This run uses the ASAP7 PDK with modified .lib files. The gates' delay, capacitance and power values were changed, so the results differ from those of the original ASAP7. The other PDK files (.lef, .gds, wire RC) are unchanged.

===== config.mk =====
export PLATFORM = asap7
export DESIGN_NAME = fifo_alu_sequencer
export DESIGN_NICKNAME = d
export VERILOG_FILES = /design/src/rtl/fifo_alu_sequencer.sv
export SDC_FILE = /design/constraint.sdc
export NUM_CORES = 1
export LEC_CHECK = 0
export BUFFER_PORTS_ARGS = -buffer_cell BUFx2_ASAP7_75t_R
export CAP_MARGIN = 20
export CELL_PAD_IN_SITES_DETAIL_PLACEMENT = 0
export CELL_PAD_IN_SITES_GLOBAL_PLACEMENT = 1
export CORE_MARGIN = 1
export CORE_UTILIZATION = 43
export CORNER = TC
export DETAILED_ROUTE_END_ITERATION = 12
export PLACE_DENSITY = 0.89
export RECOVER_POWER = 25
export SYNTH_ARGS = -nofsm -noshare
export SYNTH_HDL_FRONTEND = slang
export SYNTH_SLANG_ARGS = --single-unit
export TC_NLDM_LIB_FILES = /design/modified/asap7sc7p5t_AO_RVT_TT_nldm_211120.lib /design/modified/asap7sc7p5t_INVBUF_RVT_TT_nldm_220122.lib /design/modified/asap7sc7p5t_OA_RVT_TT_nldm_211120.lib /design/modified/asap7sc7p5t_SIMPLE_RVT_TT_nldm_211120.lib /design/modified/asap7sc7p5t_SEQ_RVT_TT_nldm_220123.lib

===== constraint.sdc =====
# times in ps, capacitances in fF
create_clock -name clk -period 209 [get_ports clk]
set_input_delay 41.8 -clock clk [delete_from_list [all_inputs] [get_ports clk]]
set_output_delay 41.8 -clock clk [all_outputs]
set_load 0.5 [all_outputs]

===== src/rtl/fifo_alu_sequencer.sv =====
// Packet sequencer: pulls 5-byte packets (header, A, B) from a byte FIFO,
// issues one ALU operation per packet and holds the result for a ready/valid sink.
module fifo_alu_sequencer #(
  parameter int TIMEOUT = 64
) (
  input  logic        clk,
  input  logic        rst_n,
  input  logic [7:0]  fifo_data_out,
  input  logic        fifo_empty,
  output logic        fifo_rd_en,
  output logic [15:0] alu_a,
  output logic [15:0] alu_b,
  output logic [2:0]  alu_operation,
  output logic        alu_start,
  input  logic [15:0] alu_result,
  input  logic        alu_done,
  input  logic        alu_overflow,
  output logic [15:0] res_data,
  output logic        res_ovf,
  output logic        res_valid,
  input  logic        res_ready,
  output logic        err_hdr,
  output logic        err_timeout,
  output logic [7:0]  pkt_count
);

  localparam int CW = $clog2(TIMEOUT + 1);

  typedef enum logic [2:0] {FETCH, CAPT, ISSUE, WAIT_ALU, OUTPUT} state_t;

  state_t      r_state, w_next;
  logic [2:0]  r_idx;
  logic [CW-1:0] r_cnt;
  logic [15:0] r_a, r_b, r_res;
  logic [2:0]  r_op;
  logic        r_ovf, r_err_hdr, r_err_to;
  logic [7:0]  r_pkt;
  logic        w_hdr_bad, w_timeout;

  assign w_hdr_bad = (r_idx == 3'd0) && (fifo_data_out[7:3] != 5'd0);
  assign w_timeout = (r_cnt == CW'(TIMEOUT - 1));

  always_ff @(posedge clk or negedge rst_n) begin
    if (!rst_n) r_state <= FETCH;
    else        r_state <= w_next;
  end

  always_comb begin
    w_next     = r_state;
    fifo_rd_en = 1'b0;
    alu_start  = 1'b0;
    res_valid  = 1'b0;
    case (r_state)
      FETCH: begin
        // Gated by rst_n so no read strobe escapes while reset is held.
        fifo_rd_en = !fifo_empty && rst_n;
        if (!fifo_empty) w_next = CAPT;
      end
      CAPT:     w_next = (r_idx == 3'd4) ? ISSUE : FETCH;
      ISSUE: begin
        alu_start = 1'b1;
        w_next    = WAIT_ALU;
      end
      WAIT_ALU: if (alu_done || w_timeout) w_next = OUTPUT;
      OUTPUT: begin
        res_valid = 1'b1;
        if (res_ready) w_next = FETCH;
      end
      default:  w_next = FETCH;
    endcase
  end

  always_ff @(posedge clk or negedge rst_n) begin
    if (!rst_n) begin
      r_idx     <= 3'd0;
      r_cnt     <= '0;
      r_a       <= 16'd0;
      r_b       <= 16'd0;
      r_op      <= 3'd0;
      r_res     <= 16'd0;
      r_ovf     <= 1'b0;
      r_err_hdr <= 1'b0;
      r_err_to  <= 1'b0;
      r_pkt     <= 8'd0;
    end else begin
      case (r_state)
        CAPT: begin
          // A bad header is dropped in place so the next byte is tried as a header.
          if (w_hdr_bad) begin
            r_err_hdr <= 1'b1;
          end else begin
            case (r_idx)
              3'd0:    r_op      <= fifo_data_out[2:0];
              3'd1:    r_a[15:8] <= fifo_data_out;
              3'd2:    r_a[7:0]  <= fifo_data_out;
              3'd3:    r_b[15:8] <= fifo_data_out;
              default: r_b[7:0]  <= fifo_data_out;
            endcase
            r_idx <= (r_idx == 3'd4) ? 3'd0 : r_idx + 3'd1;
          end
        end
        ISSUE: r_cnt <= '0;
        WAIT_ALU: begin
          if (alu_done) begin
            r_res <= alu_result;
            r_ovf <= alu_overflow;
          end else if (w_timeout) begin
            r_err_to <= 1'b1;
            r_res    <= 16'hFFFF;
            r_ovf    <= 1'b1;
          end else begin
            r_cnt <= r_cnt + 1'b1;
          end
        end
        OUTPUT: if (res_ready) r_pkt <= r_pkt + 8'd1;
        default: ;
      endcase
    end
  end

  assign alu_a         = r_a;
  assign alu_b         = r_b;
  assign alu_operation = r_op;
  assign res_data      = r_res;
  assign res_ovf       = r_ovf;
  assign err_hdr       = r_err_hdr;
  assign err_timeout   = r_err_to;
  assign pkt_count     = r_pkt;

endmodule


===== asap7_excerpts/config.mk =====
# From asap7/config.mk (excerpt)
# The design's config.mk overrides what is set with ?=.
export DONT_USE_CELLS          = *x1p*_ASAP7* *xp*_ASAP7*
export DONT_USE_CELLS          += SDF* ICG*
export MIN_ROUTING_LAYER       ?= M2
export MIN_CLK_ROUTING_LAYER   ?= M4
export MAX_ROUTING_LAYER       ?= M7

===== asap7_excerpts/tech.lef =====
# From asap7/lef/asap7_tech_1x_201209.lef (excerpt)
LAYER M1
  TYPE ROUTING ;
  DIRECTION VERTICAL ;
  PITCH 0.036 ;
  WIDTH 0.018 ;
END M1
LAYER M2
  TYPE ROUTING ;
  DIRECTION HORIZONTAL ;
  WIDTH 0.018 ;
  PITCH 0.045 0.036 ;
END M2
LAYER M3
  TYPE ROUTING ;
  DIRECTION VERTICAL ;
  PITCH 0.036 ;
  WIDTH 0.018 ;
END M3
LAYER M4
  TYPE ROUTING ;
  DIRECTION HORIZONTAL ;
  PITCH 0.048 ;
  WIDTH 0.024 ;
END M4
LAYER M5
  TYPE ROUTING ;
  DIRECTION VERTICAL ;
  PITCH 0.048 ;
  WIDTH 0.024 ;
END M5
LAYER M6
  TYPE ROUTING ;
  DIRECTION HORIZONTAL ;
  PITCH 0.064 ;
  WIDTH 0.032 ;
END M6
LAYER M7
  TYPE ROUTING ;
  DIRECTION VERTICAL ;
  PITCH 0.064 ;
  WIDTH 0.032 ;
  TYPE ROUTING ;
  DIRECTION VERTICAL ;
END M7
# From asap7/lef/asap7sc7p5t_28_R_1x_220121a.lef (excerpt)
SITE asap7sc7p5t
  CLASS CORE ;
  SIZE 0.054 BY 0.270 ;
END asap7sc7p5t

===== asap7_excerpts/setRC.tcl =====
# From asap7/setRC.tcl (excerpt)
# Resistance in kohm and capacitance in fF, per um of wire. Final timing uses extracted values instead.
set_layer_rc -layer M2 -resistance 4.62311E-02 -capacitance 1.84542E-01
set_layer_rc -layer M3 -resistance 3.63251E-02 -capacitance 1.53955E-01
set_layer_rc -layer M4 -resistance 2.03083E-02 -capacitance 1.89434E-01
set_layer_rc -layer M5 -resistance 1.93005E-02 -capacitance 1.71593E-01
set_layer_rc -layer M6 -resistance 1.18619E-02 -capacitance 1.76146E-01
set_layer_rc -layer M7 -resistance 1.25311E-02 -capacitance 1.47030E-01
set_wire_rc -signal -resistance 3.23151E-02 -capacitance 1.73323E-01
set_wire_rc -clock -resistance 5.13971E-02 -capacitance 1.44549E-01

===== asap7_excerpts/modified/cells.lib =====
/* modified .lib: these are not the original PDK's values */
/* An excerpt, not the whole library; the values are the modified ones that the flow read. Cells:
   for some kinds of gate, the type with the most instances after synthesis (run 1). Some cells of
   the worst setup path after synthesis (run 1) are included. Delay tables are given for some arcs
   of that path, cut to the rows and columns near its slews and loads. The other tables are samples,
   cut to their first index points. All files have the units and conditions of the first. Other
   cells, attributes and tables are omitted. */
/* /design/modified/asap7sc7p5t_AO_RVT_TT_nldm_211120.lib (modified) */
library (asap7sc7p5t_AO_RVT_TT_nldm_211120) {
  delay_model : table_lookup;
  capacitive_load_unit (1,ff);
  leakage_power_unit : "1pW";
  time_unit : "1ps";
  voltage_unit : "1V";
  nom_voltage : 0.7;
  lu_table_template (delay_template_7x7_x1) {
    variable_1 : input_net_transition;
    variable_2 : total_output_net_capacitance;
  }
  cell (AO21x2_ASAP7_75t_R) {
    area : 0.10206;
    pin (Y) {
      direction : output;
      function : "(A1 * A2) + (B)";
      max_capacitance : 92.16;
      timing () {
        related_pin : "A1";
        timing_sense : positive_unate;
        timing_type : combinational;
        cell_fall (delay_template_7x7_x1) {
          index_1 ("5, 10");
          index_2 ("5.76, 11.52");
          values ( \
            "28.491, 37.052", \
            "29.6808, 38.254" \
          );
        }
      }
    }
    pin (A1) {
      direction : input;
      capacitance : 0.734367;
    }
    pin (A2) {
      direction : input;
      capacitance : 0.754776;
    }
    pin (B) {
      direction : input;
      capacitance : 0.755629;
    }
  }
  cell (AOI22x1_ASAP7_75t_R) {
    area : 0.1458;
    leakage_power () {
      value : 391.479;
    }
    pin (Y) {
      direction : output;
      function : "(!A1 * !B1) + (!A1 * !B2) + (!A2 * !B1) + (!A2 * !B2)";
      max_capacitance : 46.08;
    }
    pin (A1) {
      direction : input;
      capacitance : 1.41405;
    }
    pin (A2) {
      direction : input;
      capacitance : 1.59122;
    }
    pin (B1) {
      direction : input;
      capacitance : 1.29024;
    }
    pin (B2) {
      direction : input;
      capacitance : 1.48018;
    }
  }
}
/* /design/modified/asap7sc7p5t_INVBUF_RVT_TT_nldm_220122.lib (modified) */
library (asap7sc7p5t_INVBUF_RVT_TT_nldm_211120) {
  lu_table_template (delay_template_7x7_x1) {
    variable_1 : input_net_transition;
    variable_2 : total_output_net_capacitance;
  }
  power_lut_template (power_template_7x7_x1) {
    variable_1 : input_transition_time;
    variable_2 : total_output_net_capacitance;
  }
  cell (BUFx2_ASAP7_75t_R) {
    area : 0.0729;
    leakage_power () {
      value : 199.182;
    }
    pin (Y) {
      direction : output;
      function : "A";
      max_capacitance : 92.16;
    }
    pin (A) {
      direction : input;
      capacitance : 0.566336;
    }
  }
  cell (BUFx6f_ASAP7_75t_R) {
    area : 0.1458;
    pin (Y) {
      direction : output;
      function : "A";
      max_capacitance : 184.32;
      timing () {
        related_pin : "A";
        timing_sense : positive_unate;
        timing_type : combinational;
        cell_fall (delay_template_7x7_x1) {
          index_1 ("5, 10, 20");
          index_2 ("5.76, 11.52");
          values ( \
            "10.6815, 12.8998", \
            "11.7624, 13.9851", \
            "13.8526, 16.0756" \
          );
        }
      }
    }
    pin (A) {
      direction : input;
      capacitance : 1.27504;
    }
  }
  cell (INVx1_ASAP7_75t_R) {
    area : 0.04374;
    leakage_power () {
      value : 91.0627;
    }
    pin (Y) {
      direction : output;
      function : "!A";
      max_capacitance : 46.08;
      timing () {
        related_pin : "A";
        timing_sense : negative_unate;
        timing_type : combinational;
        cell_rise (delay_template_7x7_x1) {
          index_1 ("5, 10");
          index_2 ("0.72, 1.44, 2.88");
          values ( \
            "4.69686, 6.69205, 10.5913", \
            "5.91556, 7.89881, 11.7728" \
          );
        }
      }
      internal_power () {
        related_pin : "A";
        rise_power (power_template_7x7_x1) {
          index_1 ("5, 10");
          index_2 ("0.72, 1.44");
          values ( \
            "0.0984766, 0.101053", \
            "0.094152, 0.0965828" \
          );
        }
      }
    }
    pin (A) {
      direction : input;
      capacitance : 0.694319;
    }
  }
}
/* /design/modified/asap7sc7p5t_OA_RVT_TT_nldm_211120.lib (modified) */
library (asap7sc7p5t_OA_RVT_TT_nldm_211120) {
  lu_table_template (delay_template_7x7_x1) {
    variable_1 : input_net_transition;
    variable_2 : total_output_net_capacitance;
  }
  power_lut_template (power_template_7x7_x1) {
    variable_1 : input_transition_time;
    variable_2 : total_output_net_capacitance;
  }
  cell (OA21x2_ASAP7_75t_R) {
    area : 0.10206;
    leakage_power () {
      value : 346.753;
    }
    pin (Y) {
      direction : output;
      function : "(A1 * B) + (A2 * B)";
      max_capacitance : 92.16;
      timing () {
        related_pin : "A1";
        timing_sense : positive_unate;
        timing_type : combinational;
        cell_rise (delay_template_7x7_x1) {
          index_1 ("5, 10, 20");
          index_2 ("1.44, 2.88");
          values ( \
            "13.0416, 15.3219", \
            "13.982, 16.2607", \
            "16.0287, 18.2728" \
          );
        }
      }
      internal_power () {
        related_pin : "B";
        when : "(!A1 * A2)";
        rise_power (power_template_7x7_x1) {
          index_1 ("5, 10");
          index_2 ("1.44, 2.88, 5.76");
          values ( \
            "0.166483, 0.174528, 0.182691", \
            "0.162934, 0.170736, 0.179108" \
          );
        }
      }
    }
    pin (A1) {
      direction : input;
      capacitance : 0.73773;
    }
    pin (A2) {
      direction : input;
      capacitance : 0.777905;
    }
    pin (B) {
      direction : input;
      capacitance : 0.76163;
    }
  }
}
/* /design/modified/asap7sc7p5t_SIMPLE_RVT_TT_nldm_211120.lib (modified) */
library (asap7sc7p5t_SIMPLE_RVT_TT_nldm_211120) {
  lu_table_template (delay_template_7x7_x1) {
    variable_1 : input_net_transition;
    variable_2 : total_output_net_capacitance;
  }
  cell (AND2x2_ASAP7_75t_R) {
    area : 0.08748;
    leakage_power () {
      value : 233.666;
    }
    pin (Y) {
      direction : output;
      function : "(A * B)";
      max_capacitance : 92.16;
      timing () {
        related_pin : "A";
        timing_sense : positive_unate;
        timing_type : combinational;
        cell_rise (delay_template_7x7_x1) {
          index_1 ("5, 10, 20");
          index_2 ("1.44, 2.88");
          values ( \
            "13.3427, 15.8031", \
            "14.1744, 16.6274", \
            "15.7595, 18.2083" \
          );
        }
      }
    }
    pin (A) {
      direction : input;
      capacitance : 0.695989;
    }
    pin (B) {
      direction : input;
      capacitance : 0.757904;
    }
  }
  cell (NAND2x1_ASAP7_75t_R) {
    area : 0.08748;
    leakage_power () {
      value : 138.678;
    }
    pin (Y) {
      direction : output;
      function : "(!A) + (!B)";
      max_capacitance : 46.08;
      timing () {
        related_pin : "A";
        timing_sense : negative_unate;
        timing_type : combinational;
        cell_rise (delay_template_7x7_x1) {
          index_1 ("5, 10, 20");
          index_2 ("0.72, 1.44");
          values ( \
            "5.60363, 7.2043", \
            "6.52995, 8.18316", \
            "8.50538, 10.1274" \
          );
        }
      }
    }
    pin (A) {
      direction : input;
      capacitance : 1.01989;
    }
    pin (B) {
      direction : input;
      capacitance : 1.02004;
    }
  }
  cell (NOR2x1_ASAP7_75t_R) {
    area : 0.08748;
    leakage_power () {
      value : 191.206;
    }
    pin (Y) {
      direction : output;
      function : "(!A * !B)";
      max_capacitance : 46.08;
      timing () {
        related_pin : "A";
        timing_sense : negative_unate;
        timing_type : combinational;
        cell_rise (delay_template_7x7_x1) {
          index_1 ("5, 10");
          index_2 ("0.72, 1.44, 2.88");
          values ( \
            "5.03291, 6.55435, 9.55161", \
            "5.84828, 7.38173, 10.3946" \
          );
        }
      }
    }
    pin (A) {
      direction : input;
      capacitance : 1.50204;
    }
    pin (B) {
      direction : input;
      capacitance : 1.52577;
    }
  }
  cell (OR3x1_ASAP7_75t_R) {
    area : 0.08748;
    leakage_power () {
      value : 209.427;
    }
    pin (Y) {
      direction : output;
      function : "(A) + (B) + (C)";
      max_capacitance : 46.08;
    }
    pin (A) {
      direction : input;
      capacitance : 0.63883;
    }
    pin (B) {
      direction : input;
      capacitance : 0.597307;
    }
    pin (C) {
      direction : input;
      capacitance : 0.597616;
    }
  }
  cell (OR5x1_ASAP7_75t_R) {
    area : 0.11664;
    pin (Y) {
      direction : output;
      function : "(A) + (B) + (C) + (D) + (E)";
      max_capacitance : 46.08;
      timing () {
        related_pin : "C";
        timing_sense : positive_unate;
        timing_type : combinational;
        cell_fall (delay_template_7x7_x1) {
          index_1 ("20, 40");
          index_2 ("0.72, 1.44");
          values ( \
            "33.6981, 37.0101", \
            "36.5164, 39.846" \
          );
        }
      }
    }
    pin (A) {
      direction : input;
      capacitance : 0.557994;
    }
    pin (B) {
      direction : input;
      capacitance : 0.50724;
    }
    pin (C) {
      direction : input;
      capacitance : 0.505446;
    }
    pin (D) {
      direction : input;
      capacitance : 0.506127;
    }
    pin (E) {
      direction : input;
      capacitance : 0.54642;
    }
  }
  cell (TIEHIx1_ASAP7_75t_R) {
    area : 0.04374;
    leakage_power () {
      value : 1.14865;
    }
    pin (H) {
      direction : output;
      function : "1";
    }
  }
  cell (XNOR2x2_ASAP7_75t_R) {
    area : 0.16038;
    leakage_power () {
      value : 383.19;
    }
    pin (Y) {
      direction : output;
      function : "(A * B) + (!A * !B)";
      max_capacitance : 92.16;
      timing () {
        related_pin : "A";
        timing_sense : positive_unate;
        timing_type : combinational;
        when : "B";
        cell_rise (delay_template_7x7_x1) {
          index_1 ("5, 10, 20");
          index_2 ("1.44, 2.88, 5.76");
          values ( \
            "11.8424, 13.8409, 17.2731", \
            "12.4668, 14.4651, 17.8979", \
            "13.6825, 15.6742, 19.0943" \
          );
        }
      }
    }
    pin (A) {
      direction : input;
      capacitance : 1.44926;
    }
    pin (B) {
      direction : input;
      capacitance : 1.40112;
    }
  }
}
/* /design/modified/asap7sc7p5t_SEQ_RVT_TT_nldm_220123.lib (modified) */
library (asap7sc7p5t_SEQ_RVT_TT_nldm_220123) {
  lu_table_template (delay_template_7x7) {
    variable_1 : input_net_transition;
    variable_2 : total_output_net_capacitance;
  }
  power_lut_template (passive_power_template_7x1) {
    variable_1 : input_transition_time;
  }
  cell (DFFASRHQNx1_ASAP7_75t_R) {
    area : 0.37908;
    leakage_power () {
      value : 747.357;
    }
    pin (QN) {
      direction : output;
      function : "IQN";
      max_capacitance : 46.08;
      timing () {
        related_pin : "CLK";
        timing_sense : non_unate;
        timing_type : rising_edge;
        cell_fall (delay_template_7x7) {
          index_1 ("5, 10");
          index_2 ("2.88, 5.76");
          values ( \
            "38.3132, 45.9678", \
            "39.2989, 46.9535" \
          );
        }
      }
    }
    pin (CLK) {
      direction : input;
      capacitance : 0.569366;
      internal_power () {
        when : "(!D * !RESETN * !SETN * !QN)";
        rise_power (passive_power_template_7x1) {
          index_1 ("5, 10");
          values ( \
            "0.152198, 0.150542" \
          );
        }
      }
    }
    pin (D) {
      direction : input;
      capacitance : 0.690865;
    }
    pin (RESETN) {
      direction : input;
      capacitance : 0.909942;
    }
    pin (SETN) {
      direction : input;
      capacitance : 1.32772;
    }
    ff (IQN,IQNN) {
      clear : "!SETN";
      clocked_on : "CLK";
      next_state : "!D";
      preset : "!RESETN";
    }
  }
}

Results with the modified .lib:
**Cells and area after synthesis (run 1), for the excerpt's cell types**

Cells by type:

| cell | number | area (um^2) |
|---|---|---|
| INVx1 | 96 | 4.199 |
| DFFASRHQNx1 | 75 | 28.431 |
| NAND2x1 | 32 | 2.799 |
| OA21x2 | 30 | 3.062 |
| BUFx2 | 19 | 1.385 |
| AOI22x1 | 17 | 2.479 |
| AND2x2 | 13 | 1.137 |
| OR3x1 | 11 | 0.962 |
| OR5x1 | 8 | 0.933 |
| XNOR2x2 | 6 | 0.962 |
| NOR2x1 | 4 | 0.350 |
| BUFx6f | 2 | 0.292 |
| AO21x2 | 2 | 0.204 |
| TIEHIx1 | 1 | 0.044 |
| other types (15) | 54 | 5.788 |
| all cells | 370 | 53.027 |

**Worst setup path after synthesis (run 1), arc by arc**

Ideal clock, no wire load.

- Path type: reg2reg
- Clock arrival at the launching flip-flop: 0.0 ps

Arc by arc:

| cell | arc | transitions | input transition (ps) | load capacitance (fF) | cell delay (ps) | arrival at the output (ps) |
|---|---|---|---|---|---|---|
| DFFASRHQNx1 | CLK -> QN | rise -> fall | 0.0 | 4.60 | 41.9 | 41.9 |
| OR5x1 | C -> Y | fall -> fall | 28.0 | 0.67 | 34.6 | 76.5 |
| BUFx3 | A -> Y | fall -> fall | 11.5 | 5.19 | 14.2 | 90.7 |
| OR3x1 | C -> Y | fall -> fall | 9.6 | 1.28 | 23.2 | 113.9 |
| BUFx6f | A -> Y | fall -> fall | 11.5 | 7.40 | 12.7 | 126.6 |
| AO21x2 | A1 -> Y | fall -> fall | 7.7 | 5.95 | 29.4 | 156.0 |
| AO21x2 | B -> Y | fall -> fall | 22.1 | 0.69 | 23.7 | 179.7 |

- Arrival: 179.7 ps
- Required time: 204.3 ps
- Slack: 24.6 ps

Results with the modified .lib:
==> flow_summary.json, run 1 <==
{
  "io_buffers": 94,
  "fmax_mhz": 5017,
  "syn_to_final_growth_pct": 25.98,
  "required_ps": 167,
  "hold_ws_ps": 18.80,
  "p_sw_uw": 684.9,
  "gp_congestion": 0.5574,
  "hold_viol_final": 0,
  "detail_route.first_pass.iterations": 4,
  "grt_usage_pct": 7.392,
  "drive_above_1_share_pct": 32.97,
  "r2r_end": "r_cnt[3]",
  "reg2reg_slack_ps": 31,
  "drtIter0Drc": 114,
  "setup_ws_ps": 9.693,
  "grt_setup_unrepaired": "false",
  "clkLatencyLatePin_ps": 37,
  "yosys.area.top_type": "DFFASRHQNx1",
  "drc": 0,
  "htree_levels": 3,
  "synthFlopType": "DFFASRHQNx1",
  "fin_cells": 623,
  "avgSynthCellArea_um2": 0.1433,
  "hold_buffers": 0,
  "powerDensity_mw_per_mm2": 22750,
  "layout_commonest_cell": "INVx1",
  "p_seq_share_pct": 34.9,
  "num_vias": 3685,
  "tritoncts": "built",
  "core_um2": 119.6,
  "intPower_uw": 834.5,
  "swShare_pct": 45.08,
  "clkSinkCount": 75,
  "fin_crit_sh_pct": 95.36,
  "wl_m2_um": 377,
  "ys_top_cells_by_area": "DFFASRHQNx1 54%, INVx1 7.9%, OA21x2 5.8%",
  "tightest_slew_ps": 249.5,
  "ys_seq_elements": 75,
  "rows": 40,
  "grt_max_degree": 76,
  "cts-root-buf": "BUFx4",
  "dpl.hpwl_um": 749.8,
  "dr_wl_m3_um": 453,
  "grt_pass1_vias": 3557,
  "routedWlPerCell_um": 1.596,
  "wl_m4_um": 114,
  "post_cts_resized": 0,
  "power_mw": 1.520,
  "holdPathEnd": "res_data[8]",
  "hp-class": "in -> reg",
  "p_comb_share_pct": 45.6,
  "cts.clk_slew.worst_paths_ps": 17,
  "setup_tns_ps": 0,
  "ys_seq_area_share_pct": 53.62,
  "vias_per_cell": 5.915,
  "status": "complete, no violations",
  "vdd_drop_max_mv": 10.48,
  "skew_ps": 2.485,
  "dpl.cell_count": 607,
  "leakagePower_nw": 88.80,
  "crit_type": "reg -> out",
  "utilization_pct": 55.88,
  "worstSetupStartpointType": "flip-flop",
  "place_area_um2": 64.76,
  "maxSlewHeadroom_pct": 22.02,
  "synth-warning-count": 1,
  "worstReg2RegStart": "r_cnt[2]",
  "async_flop_share_pct": 100.0,
  "crit_fanout": 8,
  "final_nets": 568,
  "numCtsBuffers": 9,
  "fin_crit_ps": 199.3,
  "gr-total-overflow": 0,
  "syn_inst": 370,
  "totalWireLength_um": 994,
  "cap_violations": 0,
  "holdPathStages": 3,
  "power_frac_clock_pct": 19.6,
  "pre_cts_slack_ps": 24.32,
  "synth_top_area_share_pct": 53.62,
  "synth_area_um2": 53.03,
  "fill_cells": 660,
  "mostFrequentLayoutCells": "96 x INVx1, 95 x BUFx2, 75 x DFFASRHQNx1, 75 x TIEHIx1, 32 x NAND2x1",
  "initial_core_util_pct": 44.35,
  "die_y_um": 13.10,
  "reg2reg_depth": 5,
  "grt_pass1_wl_mm": 1.639,
  "route.antenna.remaining_nets": 0,
  "min_from": "alu_result[8]",
  "cts_buffer_depth": 2,
  "die_w_um": 13.10,
  "slew_violations": 0,
  "synth.distinct_cells": 29,
  "io_pins": 95,
  "antennaDiodeCount": 0,
  "postCtsSetupRepairBufs": 0,
  "setup_viol": 0,
  "cp-end-kind": "primary output",
  "arrival_ps": 158,
  "dieArea_um2": 171.7,
  "final_area_um2": 66.81
}
[per-layer routing]
layer | GRT usage (%) | share of wire, % | vias to the layer above
M1 | - | - | 1423
M2 | 16.89 | 38 | 1985
M3 | 13.61 | 46 | 221
M4 | 3.080 | 11 | 56
M5 | 3.229 | 4.8 | 0
M6 | 0 | 0 | 0
M7 | 0 | 0 | -
[final cells by class]
class                           count  area (µm²)  area share (%)
Clock inverter                      1      0.1166          0.1746
Inverter                           96       4.199           6.285
Sequential cell                    75       28.43           42.56
Multi-Input combinational cell    173       18.33           27.43
Clock buffer                       15       1.997           2.990
Tap cell                           80       2.333           3.492
Timing Repair Buffer              108       8.121           12.16
Tie cell                           75       3.281           4.911
[cells in the mapped netlist, types with 4 or more instances]
| cell | count |
|---|---|
| OAI21x1 | 7 |
| NAND2x1 | 32 |
| AOI22x1 | 17 |
| NOR2x1 | 4 |
| OR3x1 | 11 |
| OR5x1 | 8 |
| INVx1 | 96 |
| OA21x2 | 30 |
| AND3x1 | 9 |
| XNOR2x2 | 6 |
| DFFASRHQNx1 | 75 |
| AND2x2 | 13 |
| OR4x1 | 5 |
| BUFx2 | 19 |
| BUFx3 | 4 |
| AO21x1 | 13 |
[worst max path at each step]
stage	depth (start not counted)	slack, ps	to	startpoint
floorplan	6	25	r_state[1]	r_cnt[2]
global placement	5	27	alu_operation[0]	fifo_data_out[7]
detailed placement	5	24	alu_operation[0]	fifo_data_out[4]
CTS	3	8	alu_start	r_state[2]
global route	3	4	alu_start	r_state[2]
finish	3	10	alu_start	r_state[2]
[critical path, stage by stage (launching register included)]
cell,delay (ps)
DFFASRHQNx1,46
BUFx3,19
AND3x1,37
BUFx2,17
[state kept, by name (all words and copies together) (netlist names)]
register,cells
alu_a,16
alu_b,16
res_data,16
pkt_count,8
r_cnt,7
alu_operation,3
r_idx,3
r_state,3
err_hdr,1
err_timeout,1
res_ovf,1
[cell families after synthesis]
logic type	synth area share (%)
DFF	53.62
other	0.08249
xor gates and xnor gates	1.815
AOI/OAI and AO/OA	17.38
buffers and inverters	11.74
and+or+nand+nor	15.37
[power groups by stage]
stage	clock, mW	combinational (mW)	sequential, mW
after floorplan	0	0.532	0.497
after global placement	0	0.690	0.532
after detailed placement	0	0.698	0.534
after CTS	0.301	0.700	0.531
after global routing	0.314	0.736	0.544
final	0.297	0.693	0.530
Note: power is estimated with default switching activity, not from simulation.
==> run 2, diff against run 1 <==
Settings changed: REMOVE_ABC_BUFFERS from default to 1.
Results with the modified .lib:
==> run 2 against run 1 <==
Effect of this change:
- routed wire length grew 3.1%
- combinational power increased by 2%
- die area stayed put
==> flow_summary.json, run 2 (synthesis results as in run 1) <==
{
  "reg2reg_depth": 5,
  "routedWlPerCell_um": 1.645,
  "clkSinkCount": 75,
  "worstReg2RegStart": "r_cnt[4]",
  "antennaDiodeCount": 0,
  "hold_ws_ps": 20.37,
  "setup_tns_ps": 0,
  "skew_ps": 2.501,
  "detail_route.first_pass.iterations": 3,
  "initial_core_util_pct": 44.35,
  "post_cts_resized": 0,
  "hold_viol_final": 0,
  "totalWireLength_mm": 1.025,
  "crit_type": "reg -> out",
  "fin_crit_ps": 193.4,
  "rows": 40,
  "die_w_um": 13.10,
  "cts-root-buf": "BUFx4",
  "syn_to_final_growth_pct": 25.46,
  "die_y_um": 13.10,
  "vias_per_cell": 5.995,
  "gp_congestion": 0.5317,
  "arrival_ps": 152,
  "powerDensity_mw_per_mm2": 22330,
  "setup_viol": 0,
  "cts_buffer_depth": 2,
  "tritoncts": "built",
  "crit_fanout": 6,
  "fin_crit_sh_pct": 92.52,
  "dieArea_um2": 171.7,
  "hp-class": "in -> reg",
  "hold_buffers": 0,
  "grt_max_degree": 76,
  "io_pins": 95,
  "grt_pass1_wl_mm": 1.691,
  "grt_usage_pct": 7.588,
  "cp-endpoint": "alu_start",
  "dpl.cell_count": 609,
  "worstSetupStartpointType": "flip-flop",
  "tightest_slew_ps": 253.0,
  "io_buffers": 94,
  "startpoint": "r_state[1]",
  "final_nets": 570,
  "setup_ws_ps": 15.63,
  "r2r_end": "r_cnt[3]",
  "drtIter0Drc": 74,
  "leakagePower_nw": 88.40,
  "status": "complete, no violations",
  "grt_pass1_vias": 3628,
  "reg2reg_slack_ps": 27,
  "clkLatencyLatePin_ps": 36,
  "cp-end-kind": "primary output",
  "mostFrequentLayoutCells": "96 x INVx1, 95 x BUFx2, 75 x DFFASRHQNx1, 75 x TIEHIx1, 32 x NAND2x1",
  "maxSlewHeadroom_pct": 20.93,
  "vdd_drop_max_mv": 9.855,
  "cts.clk_slew.worst_paths_ps": 15,
  "drive_above_1_share_pct": 32.97,
  "min_from": "alu_result[3]",
  "dpl.hpwl_um": 760,
  "pre_cts_slack_ps": 24.59,
  "slew_violations": 0,
  "gr-total-overflow": 0,
  "num_vias": 3735,
  "layout_commonest_cell": "INVx1",
  "core_um2": 119.6,
  "fmax_mhz": 5172,
  "route.antenna.remaining_nets": 0,
  "postCtsSetupRepairBufs": 0,
  "numCtsBuffers": 9,
  "grt_setup_unrepaired": "false",
  "fin_cells": 623,
  "cap_violations": 0,
  "utilization_pct": 55.65,
  "htree_levels": 3,
  "required_ps": 167,
  "drc": 0
}
-- run 2: metal layers --
layer	vias up	GRT usage (%)	wire length (µm)
M1	1425	-	-
M4	62	3.127	102
M2	2034	17.37	382
M3	214	14.27	486
M6	0	0	0
M7	-	0	0
M5	0	2.935	53
-- run 2: per-stage QoR --
step                cell area [µm²]  total power [mW]
floorplan                     54.24             1.004
global placement              65.00             1.232
detailed placement            65.00             1.240
CTS                           66.60             1.497
global route                  66.53             1.563
finish                        66.53             1.485
-- run 2: worst min path at each step --
stage | to | slack, ps | depth (start not counted)
6_report | res_data[3] | 20 | 3
5_1_grt | res_data[10] | 19 | 3
4_1_cts | res_data[3] | 19 | 3
3_5_place_dp | r_cnt[6] | 35 | 1
3_3_place_gp | r_cnt[6] | 35 | 1
2_1_floorplan | alu_a[0] | 30 | 0
-- run 2: area by class of cell --
class | count | area (µm²)
clock inverters | 2 | 0.1458
inverters | 96 | 4.199
repair buffers | 110 | 8.354
flip-flops and latches | 75 | 28.43
multi-input cells | 173 | 18.33
tie cells | 75 | 3.281
clock buffers | 12 | 1.458
well taps | 80 | 2.333
fillers | 632 | 53.03
-- run 2: power breakdown --
part | total, mW | internal (mW) | switching, mW
combinational | 0.708 | 0.340 | 0.368
sequential | 0.523 | 0.374 | 0.149
clock | 0.254 | 0.0918 | 0.163
total | 1.49 | 0.806 | 0.679
-- run 2: critical path, cell delays in order, from the launching register on --
cell,delay [ps]
DFFASRHQNx1,40
BUFx3,16
INVx1,7
AND3x1,35
BUFx2,16
==> run 3, diff against run 2 <==
Settings changed: GPL_TIMING_DRIVEN from default to 0.
Results with the modified .lib:
==> run 3 against run 2 <==
Effect of this change:
- critical path depth rose by 1
- cell count fell by 0.32%
- global-route usage fell by 0.12 points
- highest routed layer unchanged
==> flow_summary.json, run 3 (synthesis results as in run 1) <==
{
  "vias_per_cell": 6.032,
  "die_y_um": 13.10,
  "hp-class": "in -> async",
  "io_pins": 95,
  "crit_type": "in -> out",
  "tightest_slew_ps": 168.6,
  "clkSinkCount": 75,
  "route.antenna.remaining_nets": 0,
  "vdd_drop_max_mv": 8.472,
  "leakagePower_nw": 89.90,
  "fin_crit_ps": 207.0,
  "hold_viol_final": 0,
  "dpl.cell_count": 595,
  "cp_cell_sequence": "BUFx3, BUFx16f, BUFx16f, AND5x1, BUFx2",
  "dieArea_um2": 171.7,
  "num_vias": 3746,
  "totalWireLength_mm": 1.027,
  "detail_route.first_pass.iterations": 3,
  "die_w_um": 13.10,
  "grt_max_degree": 32,
  "gp_congestion": 0.5074,
  "gr-total-overflow": 0,
  "numCtsBuffers": 9,
  "place_area_um2": 64.06,
  "utilization_pct": 56.11,
  "wl_m4_um": 105,
  "syn_to_final_growth_pct": 26.51,
  "fin_cells": 621,
  "setup_tns_ps": 0,
  "startpoint": "rst_n",
  "powerDensity_mw_per_mm2": 22370,
  "fmax_mhz": 4830,
  "drc": 0,
  "cap_violations": 0,
  "mostFrequentLayoutCells": "95 x INVx1, 93 x BUFx2, 75 x DFFASRHQNx1, 75 x TIEHIx1, 32 x NAND2x1",
  "hold_ws_ps": 10.53,
  "cts_buffer_depth": 2,
  "drive_above_1_share_pct": 33.83,
  "grt_pass1_wl_mm": 1.647,
  "cpMaxStageDelayCell": "AND5x1",
  "worstReg2RegStart": "r_cnt[0]",
  "grt_usage_pct": 7.469,
  "io_buffers": 94,
  "cts-root-buf": "BUFx4",
  "tritoncts": "built",
  "skew_ps": 3.214,
  "required_ps": 167,
  "status": "complete, no violations",
  "initial_core_util_pct": 44.35,
  "final_area_um2": 67.08,
  "power_mw": 1.501,
  "fin_crit_sh_pct": 99.07,
  "clkLatencyLatePin_ps": 37,
  "arrival_ps": 165,
  "maxSlewHeadroom_pct": 47.31,
  "dpl.hpwl_um": 748,
  "grt_pass1_vias": 3599,
  "crit_fanout": 31,
  "cp-end-kind": "primary output",
  "rows": 40,
  "final_nets": 567,
  "core_um2": 119.6,
  "wl_m2_um": 368,
  "pre_cts_slack_ps": -13.14,
  "dr_wl_m3_um": 492,
  "setup_ws_ps": 1.954,
  "antennaDiodeCount": 0,
  "worstSetupStartpointType": "input pin",
  "highest_layer": "M5",
  "setup_viol": 0,
  "crit_path_max_incr_delay_ps": 32,
  "drtIter0Drc": 83,
  "routedWlPerCell_um": 1.654,
  "layout_commonest_cell": "INVx1",
  "slew_violations": 0,
  "htree_levels": 3,
  "cts.clk_slew.worst_paths_ps": 16,
  "cpMostUsedCell": "BUFx16f",
  "hold_buffers": 0
}
run 3: cell types whose count changed in the layout (fill, tap and decap cells not counted), sizes merged:
cell / delta
BUF: -3
INV: +1
run 3: report_power, final:
| group | total (mW) | leakage, nW | internal [mW] | switching (mW) |
|---|---|---|---|---|
| registers | 0.535 | 35.0 | 0.374 | 0.161 |
| logic | 0.699 | 51.7 | 0.343 | 0.356 |
| clock network | 0.267 | 3.21 | 0.0942 | 0.173 |
| total | 1.50 | 89.9 | 0.811 | 0.690 |
run 3: what timing repair did:
item | in CTS | in global routing
setup buffers | 3 | 8
resized for setup | 3 | 4
gates cloned | 0 | 0
pin swaps | 1 | 0
setup endpoints to repair | 28 | 27
run 3: final timing paths:
path | to | slack [ps] | depth (start not counted)
worst min-delay path | alu_a[1] | 11 | 1
worst max register to register | r_cnt[6] | 4 | 5
worst min register to register | r_cnt[6] | 34 | 1
max in group asynchronous | r_idx[1] | 132 | 3
worst max-delay path | fifo_rd_en | 2 | 5
min in group clk | res_data[6] | 20 | 3
run 3: layout make-up:
| type | count | area [µm²] |
|---|---|---|
| tie | 75 | 3.281 |
| sequential | 75 | 28.43 |
| clock inverter | 3 | 0.2479 |
| multi-input combinational | 173 | 18.40 |
| tap | 80 | 2.333 |
| timing repair buffer | 107 | 8.704 |
| clock buffer | 12 | 1.473 |
| fill | 669 | 52.47 |
| inverter | 96 | 4.214 |
run 3: critical path: cells and delay by family:
family / cells / cell delay [ps]
buffers and inverters: 4 / 68
and+or+nand+nor: 1 / 32
run 3: per-layer routing:
layer | GRT usage (%) | vias to the layer above
M1 | - | 1420
M2 | 16.91 | 2029
M3 | 14.18 | 229
M4 | 2.653 | 68
M5 | 3.351 | 0
M6 | 0 | 0
M7 | 0 | -
